<file path="config.mk">
export PLATFORM = asap7
export DESIGN_NAME = problem_stream_packer
export DESIGN_NICKNAME = d
export VERILOG_FILES = /design/src/rtl/problem_stream_packer.sv
export SDC_FILE = /design/constraint.sdc
export NUM_CORES = 1
export LEC_CHECK = 0
export ABC_AREA = 1
export CAP_MARGIN = 20
export CORE_ASPECT_RATIO = 0.8
export CORE_MARGIN = 0.5
export CORE_UTILIZATION = 50
export CORNER = TC
export DETAILED_ROUTE_END_ITERATION = 6
export DONT_BUFFER_PORTS = 1
export HOLD_SLACK_MARGIN = 12.0
export PLACE_DENSITY = 0.68
export SYNTH_ARGS = -nofsm -noshare
export SYNTH_HDL_FRONTEND = slang
export SYNTH_SLANG_ARGS = --single-unit
</file>
<file path="constraint.sdc">
# times in ps, capacitances in fF
create_clock -name clk -period 598 [get_ports clk]
set_input_delay 0 -clock clk [delete_from_list [all_inputs] [get_ports clk]]
set_output_delay 0 -clock clk [all_outputs]
set_load 1 [all_outputs]
</file>
<file path="src/rtl/problem_stream_packer.sv">
// Serialises a problem (config, shapes with cells, regions) into the accelerator's 32-bit word stream.
// Optional checksum trailer word: define STREAM_PACKER_TRAILER_EN.
module problem_stream_packer #(
  parameter int MAX_SHAPES = 8,
  parameter int CNT_W      = 16
) (
  input  logic                    clk,
  input  logic                    rst,
  input  logic                    start,
  input  logic [CNT_W-1:0]        cfg_num_shapes,
  input  logic [CNT_W-1:0]        cfg_num_regions,
  input  logic                    shp_valid,
  output logic                    shp_ready,
  input  logic [7:0]              shp_w,
  input  logic [7:0]              shp_h,
  input  logic [7:0]              shp_num_cells,
  input  logic                    cell_valid,
  output logic                    cell_ready,
  input  logic [3:0]              cell_x,
  input  logic [3:0]              cell_y,
  input  logic                    rgn_valid,
  output logic                    rgn_ready,
  input  logic [15:0]             rgn_w,
  input  logic [15:0]             rgn_h,
  input  logic [8*MAX_SHAPES-1:0] rgn_q,
  output logic                    out_valid,
  input  logic                    out_ready,
  output logic [31:0]             out_data,
  output logic                    busy,
  output logic                    done
);

  localparam int QW = 8 * MAX_SHAPES;

  typedef enum logic [2:0] {
    IDLE, HDR, SHP_HDR, SHP_CELLS, RGN_HDR, RGN_Q0, RGN_Q1, FIN
  } state_t;

  state_t            state_q, state_d;
  logic [CNT_W-1:0]  nshp_q, nshp_d, nrgn_q, nrgn_d;
  logic [CNT_W-1:0]  shp_idx_q, shp_idx_d, rgn_idx_q, rgn_idx_d;
  logic [7:0]        cells_left_q, cells_left_d;
  logic [1:0]        lane_idx_q, lane_idx_d;
  logic [31:0]       pack_q, pack_d;
  logic [QW-1:0]     qty_q, qty_d;
  logic              out_valid_q, out_valid_d;
  logic [31:0]       out_data_q, out_data_d;
  logic              busy_q, busy_d;
`ifdef STREAM_PACKER_TRAILER_EN
  logic [31:0]       acc_q, acc_d;
  logic              trl_sent_q, trl_sent_d;
`endif

  logic              load_ok, emit, shape_done, done_c;
  logic [31:0]       word, cell_word;
  logic [63:0]       qty_ext;

  assign load_ok    = !out_valid_q || out_ready;
  assign shp_ready  = !rst && (state_q == SHP_HDR)   && load_ok;
  assign cell_ready = !rst && (state_q == SHP_CELLS) && load_ok;
  assign rgn_ready  = !rst && (state_q == RGN_HDR)   && load_ok;
  assign out_valid  = out_valid_q;
  assign out_data   = out_data_q;
  assign busy       = busy_q;
  assign done       = !rst && done_c;

  // Quantity lanes beyond MAX_SHAPES read as zero.
  always_comb begin
    qty_ext         = '0;
    qty_ext[QW-1:0] = qty_q;
  end

  always_comb begin
    state_d      = state_q;
    nshp_d       = nshp_q;
    nrgn_d       = nrgn_q;
    shp_idx_d    = shp_idx_q;
    rgn_idx_d    = rgn_idx_q;
    cells_left_d = cells_left_q;
    lane_idx_d   = lane_idx_q;
    pack_d       = pack_q;
    qty_d        = qty_q;
    out_valid_d  = out_valid_q;
    out_data_d   = out_data_q;
    busy_d       = busy_q;
`ifdef STREAM_PACKER_TRAILER_EN
    acc_d        = acc_q;
    trl_sent_d   = trl_sent_q;
`endif
    emit         = 1'b0;
    shape_done   = 1'b0;
    done_c       = 1'b0;
    word         = '0;
    cell_word    = pack_q | ({24'h0, cell_y, cell_x} << {lane_idx_q, 3'b000});

    if (out_valid_q && out_ready) out_valid_d = 1'b0;

    case (state_q)
      IDLE: begin
        if (start) begin
          nshp_d    = cfg_num_shapes;
          nrgn_d    = cfg_num_regions;
          shp_idx_d = '0;
          rgn_idx_d = '0;
          busy_d    = 1'b1;
          state_d   = HDR;
        end
      end
      HDR: begin
        if (load_ok) begin
          emit = 1'b1;
          word = {16'(nrgn_q), 16'(nshp_q)};
          if (nshp_q != '0)      state_d = SHP_HDR;
          else if (nrgn_q != '0) state_d = RGN_HDR;
          else                   state_d = FIN;
        end
      end
      SHP_HDR: begin
        if (shp_valid && load_ok) begin
          emit = 1'b1;
          word = {8'h00, shp_num_cells, shp_h, shp_w};
          if (shp_num_cells == 8'd0) begin
            shape_done = 1'b1;
          end else begin
            cells_left_d = shp_num_cells;
            lane_idx_d   = 2'd0;
            pack_d       = '0;
            state_d      = SHP_CELLS;
          end
        end
      end
      SHP_CELLS: begin
        if (cell_valid && load_ok) begin
          cells_left_d = cells_left_q - 8'd1;
          // Flush on a full word or on the shape's last cell.
          if (lane_idx_q == 2'd3 || cells_left_q == 8'd1) begin
            emit       = 1'b1;
            word       = cell_word;
            pack_d     = '0;
            lane_idx_d = 2'd0;
          end else begin
            pack_d     = cell_word;
            lane_idx_d = lane_idx_q + 2'd1;
          end
          if (cells_left_q == 8'd1) shape_done = 1'b1;
        end
      end
      RGN_HDR: begin
        if (rgn_valid && load_ok) begin
          emit    = 1'b1;
          word    = {rgn_h, rgn_w};
          qty_d   = rgn_q;
          state_d = RGN_Q0;
        end
      end
      RGN_Q0: begin
        if (load_ok) begin
          emit    = 1'b1;
          word    = qty_ext[31:0];
          state_d = RGN_Q1;
        end
      end
      RGN_Q1: begin
        if (load_ok) begin
          emit      = 1'b1;
          word      = qty_ext[63:32];
          rgn_idx_d = rgn_idx_q + CNT_W'(1);
          state_d   = (rgn_idx_q + CNT_W'(1) == nrgn_q) ? FIN : RGN_HDR;
        end
      end
      FIN: begin
`ifdef STREAM_PACKER_TRAILER_EN
        if (!trl_sent_q) begin
          if (load_ok) begin
            emit       = 1'b1;
            word       = acc_q;
            trl_sent_d = 1'b1;
          end
        end else if (out_valid_q && out_ready) begin
          done_c     = 1'b1;
          busy_d     = 1'b0;
          trl_sent_d = 1'b0;
          state_d    = IDLE;
        end
`else
        if (out_valid_q && out_ready) begin
          done_c  = 1'b1;
          busy_d  = 1'b0;
          state_d = IDLE;
        end
`endif
      end
      default: state_d = IDLE;
    endcase

    if (shape_done) begin
      shp_idx_d = shp_idx_q + CNT_W'(1);
      if (shp_idx_q + CNT_W'(1) == nshp_q) state_d = (nrgn_q != '0) ? RGN_HDR : FIN;
      else                                 state_d = SHP_HDR;
    end

    if (emit) begin
      out_valid_d = 1'b1;
      out_data_d  = word;
`ifdef STREAM_PACKER_TRAILER_EN
      acc_d       = (state_q == HDR) ? word : (acc_q ^ word);
`endif
    end
  end

  always_ff @(posedge clk) begin
    if (rst) begin
      state_q      <= IDLE;
      nshp_q       <= '0;
      nrgn_q       <= '0;
      shp_idx_q    <= '0;
      rgn_idx_q    <= '0;
      cells_left_q <= '0;
      lane_idx_q   <= '0;
      pack_q       <= '0;
      qty_q        <= '0;
      out_valid_q  <= 1'b0;
      out_data_q   <= '0;
      busy_q       <= 1'b0;
`ifdef STREAM_PACKER_TRAILER_EN
      acc_q        <= '0;
      trl_sent_q   <= 1'b0;
`endif
    end else begin
      state_q      <= state_d;
      nshp_q       <= nshp_d;
      nrgn_q       <= nrgn_d;
      shp_idx_q    <= shp_idx_d;
      rgn_idx_q    <= rgn_idx_d;
      cells_left_q <= cells_left_d;
      lane_idx_q   <= lane_idx_d;
      pack_q       <= pack_d;
      qty_q        <= qty_d;
      out_valid_q  <= out_valid_d;
      out_data_q   <= out_data_d;
      busy_q       <= busy_d;
`ifdef STREAM_PACKER_TRAILER_EN
      acc_q        <= acc_d;
      trl_sent_q   <= trl_sent_d;
`endif
    end
  end

endmodule

</file>
* Yosys cells after proc, flatten, opt, wreduce, memory -nomap -nowiden
Index checks and enable logic that the tools add are counted.
** Operators by class
- $add $sub $neg :: 4
- Equality and inequality tests :: 25
- Shift-type cells :: 1
- Muxes and demuxes :: 58
- Bitwise logic cells :: 1
- Reduce and logical (&&, ||, !) cells :: 34
** Operator list (number)
- 32-bit 2-to-1 mux :: 10
- 32-bit case mux with 6 select lines :: 1
- 16-bit 2-to-1 mux :: 4
- 32-bit case mux with 2 select lines :: 1
- 3-bit 2-to-1 mux :: 11
- 16-bit by 1-bit adder with 16-bit output (second input constant) :: 2
- 16-bit == test :: 2
- 32-bit bitwise OR :: 1
- 16-bit case mux with 2 select lines :: 1
- 16-bit nonzero test :: 2
- 8-bit by 5-bit left shift with 32-bit output :: 1
- 24-bit 2-to-1 mux :: 1
- 8-bit 2-to-1 mux :: 3
- 3-bit case mux with 7 select lines :: 1
- 3-bit != test (second input constant) :: 6
- 8-bit case mux with 2 select lines :: 1
- 1-bit 2-to-1 mux :: 14
- 3-bit == test (second input constant) :: 4
- 2-bit 2-to-1 mux :: 6
- 2-bit nonzero test :: 6
- 1-bit logical AND :: 11
- 9-bit AND reduction :: 1
- 8-bit by 1-bit == test with 1-bit output (second input constant) :: 1
- 8-bit zero test :: 1
- 19 further kinds :: 31
** Word-level totals
- Flip-flop bits (word level) :: 207
- Input bits :: 167
- Word-level logic and storage cells :: 135

* Logic depth before layout (Yosys ltp)
Gate-level depths: netlist of run 1.
- Depth after elaboration :: 7
- Mapped depth :: 16

* Least setup slack after synthesis of run 1
Ideal clock, no wire load.
- Path type :: reg-to-reg
- From :: register rgn_idx_q[2]
- To :: register state_q[1]
- Arrival time :: 328.5 ps
- Data required time :: 577.4 ps
- Setup slack :: 248.9 ps
- Stages on the path, launching flop included :: 15
- Period minus slack after synthesis :: 349.1 ps
- Cells stage by stage :: DFFHQNx1 NOR2x1 NAND2x2 NOR2x2 NAND2x2 INVx4 NAND2x2 NAND2x1 XOR2x2 NAND2x1 NOR2x1 NAND2x1 OAI21x1 OAI21x1 AOI21x1
** Between the ends
- Longest elaborated chain between the ends :: 6
** RTL lines
- start: declaration :: RTL line 41 : logic [CNT_W-1:0] shp_idx_q, shp_idx_d, rgn_idx_q, rgn_idx_d;
- start signal: assignment :: RTL line 234 : rgn_idx_q <= rgn_idx_d;
- 16-bit by 1-bit adder with 16-bit output :: RTL line 168 : state_d = (rgn_idx_q + CNT_W'(1) == nrgn_q) ? FIN : RGN_HDR;
- 16-bit == test :: RTL line 168
- 2-bit 2-to-1 mux :: RTL line 168
- 3-bit 2-to-1 mux :: RTL line 164 : if (load_ok) begin
- 3-bit case mux with 7 select lines :: RTL line 98 : case (state_q)
- 3-bit 2-to-1 mux :: RTL line 196 : if (shape_done) begin
- end signal: assignment :: RTL line 230 : state_q <= state_d;
- end: declaration :: RTL line 39 : state_t state_q, state_d;
No other way between the ends. The select of a mux whose other input is x is not followed.
A chain may end at the register's enable or synchronous reset.

* Worst setup path in the final report of run 1
- From :: register out_valid_q, in the netlist out_valid
- To :: register out_data_q[26], in the netlist out_data[26]
** Between the ends
- Longest elaborated chain between the ends :: 5
- Elaborated cells between the ends (all ways) :: 16
- Classes of those cells :: 11 x mux; 5 x reduce/logical
** RTL lines
- start: declaration :: RTL line 46 : logic out_valid_q, out_valid_d;
- start signal: assignment :: RTL line 239 : out_valid_q <= out_valid_d;
- 1-bit zero test * :: RTL line 58 : assign load_ok = !out_valid_q || out_ready;
- 1-bit logical OR * :: RTL line 58
- 1-bit logical AND, on equally long branches :: RTL line 149, 119, 133
- 32-bit 2-to-1 mux (tied with other cells) :: RTL line 149 : if (rgn_valid && load_ok) begin
- 32-bit case mux with 6 select lines / 1-bit case mux with 4 select lines (equally long branches) :: RTL line 98
- end signal: assignment :: RTL line 240 : out_data_q <= out_data_d;
- end: declaration :: RTL line 47 : logic [31:0] out_data_q, out_data_d;
Mark *: on every way between the ends. The rest lies on a longest branch, timed or not.

==> reports/metrics.cfg, run 1 <==
[floorplan]
die_area_um2=389
initial_core_util_pct=51.0
core_area_um2=343
num_rows=61
die_w_um=21.9
ios=205
die_h_um=17.7

[synth]
syn_nets=1625
avgSynthCellArea_um2=0.120
synth_seq_area_share_pct=34.5
synth_compound_area_share_pct=31.8
synth_comb_area_leader=compound AO/OA/AOI/OAI gates
synth_cell_types=39
synthSimpleGateAreaFrac_pct=19.7
ys_ff_latch=207
synthXorXnorAreaFrac_pct=3.77
synth_area_um2=175
yosys_warnings=1
synth_fa_ha_area_share_pct=0
synthCells=1458

[setup_path]
end_kind=flop
cp_max_fo=52
cp_common_cell=INVx2
cp-startpoint=out_valid
cp_slowest_cell=DFFHQNx1
start_kind=flop
required_ps=684
crit_arrival_ps=604
reg2reg_from=out_valid
worst_path_dominant_cell_family=simple AND/OR/NAND/NOR gates
cpPeakStageDelay_ps=66
path_class=reg -> reg
path_cells=NOR2x2 -> INVx2 -> AND2x2 -> AND2x4 -> INVx2 -> AND3x1 -> AND2x4 -> INVx2 -> OA21x2 -> BUFx2 -> NOR2x1 -> BUFx2
rr_worst_depth=12
crit_buf_inv=5
cp_num_cells=12

[cts]
clockRootBuffer=BUFx4
clockBufferDepth=3
numCtsBuffers=26
cts_resized=0
clkSlewWorstSetupHoldPaths_ps=17
clock_latency_ps=102
cts_setup_buffers=0
cts.sinks=207
tritoncts=built
cts_hold_buffers=312
cts.htree.levels=1

[timing]
grt_setup_unrepaired=no
period_needed_ps=518
setup_viol=0
worst_pin_slew_ps=238
fmax_ghz=1.93
period_share_pct=86.6
hold_viol_final=77
holdWs_ps=-58.7
relSlewSlack_pct=25.5
maxSlewViolCount=0
skew_ps=8.34
setup_ws_ps=80.3
tns_ps=0

[drt]
m2Wirelength_um=1760
wl_m4_um=701
wl_per_cell_um=2.30
viasPerCell=7.28
ant_nets=0
drcViolationCount=0
drt_iter0_markers=369
first_pass_iters=4
num_vias=16300
wirelength_um=5140
wl_m3_um=2400

[outcome]
outcome=finished with violations
violations=hold timing

[power]
finalPower_mw=1.73
p_leak_nw=236
power_density_nw_per_um2=7540
vdd_drop_max_v=0.00330

[placement]
placed_cells=1503
dp_hpwl_um=3140
port_buffers=0
dpl_worst_slack_ps=116
placed_area_um2=172
gp_congestion=0.593

[grt]
track_usage_pct=13.3
grt_pass1_wl_um=6630
grt_max_degree=91
grt_pass1_vias=12599
grt_overflow=0

[layout]
multi_input_area_um2=96.8
fillers=1673
postLayoutCoreUtil_pct=66.9
final_cells=2238
nNetsFinal=2263
syn_to_final_growth_pct=31.2
diodes=0
final_cell_mix=691 x BUFx2, 287 x OA21x2, 234 x INVx1, 207 x DFFHQNx1, 87 x NAND2x1
seq_area_um2=60.4
fin_area_um2=230
final_common_cell=BUFx2
drive_gt1_share_pct=55.3

[hold_path]
hold_path_startpoint=rgn_q[37]
whs_path_depth=3
hold_path.class=in -> reg

[flow_run]
max-cap-violations=0

## tightest hold or removal path: cells and delay by family
family,cells,cell delay (ps)
AOI/OAI and AO/OA,1,22
buffers and inverters,2,33
## cells in the mapped netlist (all sizes together)
master	number	share of area (%)
AND5	1	0.067
XOR2	37	3.4
OR3	6	0.30
AOI22	1	0.083
DFFHQN	207	34
AO21	83	4.2
AOI21	29	1.9
AOI211	1	0.10
AO22	20	1.5
OR4	1	0.058
OA211	8	0.53
OAI22	3	0.25
AND3	58	2.9
NAND2	95	5.0
NOR3	9	0.82
AND4	12	0.70
AND2	63	3.2
OA21	287	17
BUF	84	3.9
NAND3	17	1.6
AO221	27	2.2
OAI21	17	1.1
AOI221	2	0.23
INV	247	6.3
NOR2	95	5.0
AO32	44	2.9
XNOR2	4	0.37
## power by group
group / total (mW) / internal, mW / switching [mW]
clock: 0.377 / 0.216 / 0.161
sequential: 0.587 / 0.539 / 0.0482
combinational: 0.769 / 0.403 / 0.366
## final cells by class
cell class              instances  share of cell area (%)
flip-flops and latches        207                    26.3
clock buffers                  47                    3.05
inverters                     247                    4.83
clock inverters                 1                  0.0444
repair buffers                694                    22.1
multi-input cells             920                    42.1
well taps                     122                    1.55
## sequential cells by signal, indices dropped and copies added, names as in the netlist
name and cells:
rgn_idx_q 16, cells_left_q 8, out_valid 1, qty_ext 64, nrgn_q 16, pack_q 32
lane_idx_q 2, busy 1, nshp_q 16, shp_idx_q 16, out_data 32, state_q 3
## path summary, 6_finish.rpt
path                        to  slack, ps
setup reg to reg  out_data[26]         80
hold / removal     qty_ext[37]        -59
setup / recovery  out_data[26]         80
hold reg to reg     pack_q[29]         69
## layer usage
| layer | vias to the layer above | track usage (%) | share of wire, % |
|---|---|---|---|
| M1 | 6155 | - | - |
| M2 | 8493 | 33.5 | 34 |
| M3 | 1378 | 24.8 | 47 |
| M4 | 270 | 3.68 | 14 |
| M5 | 2 | 3.40 | 5.3 |
| M6 | 2 | 0 | 0 |
| M7 | - | 0 | 0.078 |
## cell families (layout without fill, tap and decap cells)
family                 after synthesis  in the layout
AND/OR/NAND/NOR                    357            357
XOR/XNOR                            41             41
AO/OA/AOI/OAI                      522            522
flip-flops                         207            207
buffers and inverters              331            989
Power figures use the tool's default switching activity.
==> run 2, diff against run 1 <==
- CORE_UTILIZATION: 50 -> 35
- PLACE_DENSITY: 0.68 -> default
==> reports/metrics.cfg, run 2 (synthesis results as in run 1) <==
[timing]
grt_setup_unrepaired=no  ; unchanged
tns_ps=0  ; unchanged
skew_ps=8.06  ; was 8.34 ps
fmax_ghz=1.82  ; was 1.93 GHz
hold_viol_final=66  ; was 77
setup_ws_ps=49.7  ; was 80.3 ps
relSlewSlack_pct=23.8  ; was 25.5%
worst_pin_slew_ps=244  ; was 238 ps
setup_viol=0  ; unchanged
period_share_pct=91.7  ; was 86.6%
period_needed_ps=548  ; was 518 ps
maxSlewViolCount=0  ; unchanged
holdWs_ps=-41.8  ; was -58.7 ps

[cts]
cts.sinks=207  ; unchanged
numCtsBuffers=14  ; was 26
clkSlewWorstSetupHoldPaths_ps=17  ; about the same
tritoncts=built  ; unchanged
cts.htree.levels=1  ; unchanged
cts_setup_buffers=0  ; unchanged
clock_latency_ps=85  ; was 102 ps
clockRootBuffer=BUFx8  ; was BUFx4
clockBufferDepth=3  ; unchanged

[drt]
num_vias=15664  ; was 16300
wl_m4_um=701  ; unchanged
wl_m3_um=2440  ; was 2400 um
ant_nets=0  ; unchanged
drt_iter0_markers=281  ; was 369
wirelength_um=5300  ; was 5140 um
viasPerCell=7.00  ; was 7.28
wl_per_cell_um=2.36  ; was 2.30 um
drcViolationCount=0  ; unchanged
m2Wirelength_um=1960  ; was 1760 um
first_pass_iters=5  ; was 4

[power]
p_leak_nw=236  ; about the same
vdd_drop_max_v=0.00271  ; was 0.00330 V
power_density_nw_per_um2=7460  ; was 7540 nW/um^2

[grt]
track_usage_pct=10.7  ; was 13.3%
grt_pass1_vias=12724  ; was 12599
grt_max_degree=82  ; was 91
grt_pass1_wl_um=7200  ; was 6630 um
grt_overflow=0  ; unchanged

[setup_path]
cp_max_fo=35  ; was 52
required_ps=667  ; was 684 ps
cp_slowest_cell=DFFHQNx1  ; unchanged
path_cells=NOR2x2 -> INVx2 -> AND2x2 -> AND2x4 -> INVx2 -> AND3x1 -> AND2x4 -> INVx2 -> OA21x2 -> BUFx2 -> NOR2x1 -> BUFx2  ; unchanged
start_kind=flop  ; unchanged
crit_arrival_ps=617  ; was 604 ps
rr_worst_depth=12  ; unchanged
cpPeakStageDelay_ps=66  ; about the same
path_class=reg -> reg  ; unchanged
cp_common_cell=INVx2  ; unchanged
end_kind=flop  ; unchanged

[floorplan]
die_area_um2=546  ; was 389 um^2
initial_core_util_pct=35.6  ; was 51.0%
num_rows=73  ; was 61
die_w_um=26.0  ; was 21.9 um
core_area_um2=492  ; was 343 um^2
die_h_um=21.0  ; was 17.7 um
ios=205  ; unchanged

[placement]
port_buffers=0  ; unchanged
dpl_worst_slack_ps=105  ; was 116 ps
dp_hpwl_um=3660  ; was 3140 um
gp_congestion=0.585  ; was 0.593

[layout]
seq_area_um2=60.4  ; unchanged
syn_to_final_growth_pct=31.1  ; was 31.2%
diodes=0  ; unchanged
fillers=2514  ; was 1673
nNetsFinal=2252  ; was 2263
final_common_cell=BUFx2  ; unchanged
largest_register_ffs=64  ; unchanged
multi_input_area_um2=96.8  ; unchanged
final_cell_mix=688 x BUFx2, 287 x OA21x2, 234 x INVx1, 207 x DFFHQNx1, 87 x NAND2x1  ; was 691 x BUFx2, 287 x OA21x2, 234 x INVx1, 207 x DFFHQNx1, 87 x NAND2x1
drive_gt1_share_pct=54.8  ; was 55.3%

[outcome]
outcome=finished with violations  ; unchanged
violations=hold timing  ; unchanged

[hold_path]
hold_path.class=in -> reg  ; unchanged
whs_path_depth=3  ; unchanged

[flow_run]
max-cap-violations=0  ; unchanged

run 2: changes by cell type in the layout (fill, tap and decap cells not counted), sizes merged:
cell,previous run,this run
INV,248,249
BUF,741,716
CKINVDC,0,1
run 2: cell type report:
class,instances,share of cell area (%)
Tap cell,146,1.86
Inverter,247,4.84
Clock inverter,3,0.235
Multi-Input combinational cell,920,42.2
Timing Repair Buffer,695,22.2
Clock buffer,21,2.39
Sequential cell,207,26.3
run 2: metal layers:
layer  GRT usage, %  share of wire [%]
M2             25.7                 37
M6                0               0.36
M7                0                  0
M3             19.7                 46
M4             4.30                 13
M5             2.51                3.2
run 2: where the power goes:
group,total (mW),internal [mW],switching (mW)
combinational,0.770,0.402,0.368
clock,0.356,0.196,0.160
sequential,0.585,0.539,0.0458
run 2: worst paths after layout:
path	start	endpoint	slack (ps)
min	rgn_q[4]	qty_ext[4]	-42
max reg2reg	out_valid	out_data[26]	50
max	out_valid	out_data[26]	50
min reg2reg	pack_q[9]	pack_q[9]	69
run 2: timing repair:
item	CTS	global route
hold endpoints to repair	183	163
resized for setup	0	0
hold buffers	312	374
run 2: critical path, delay by kind of cell, from the launching register on:
family,cells,cell delay (ps)
compound gates,1,42
buf+inv,5,190
simple gates,6,213
flops,1,66
run 2: per-stage QoR:
step	util, %	instance area [um^2]	instances	total power [mW]
detailed placement	35.3	173	1529	1.16
CTS	41.1	202	1865	1.60
finish	46.6	229	2239	1.71
floorplan	-	175	1458	1.11
global route	46.6	229	2239	1.76
global placement	35.3	173	1529	1.16
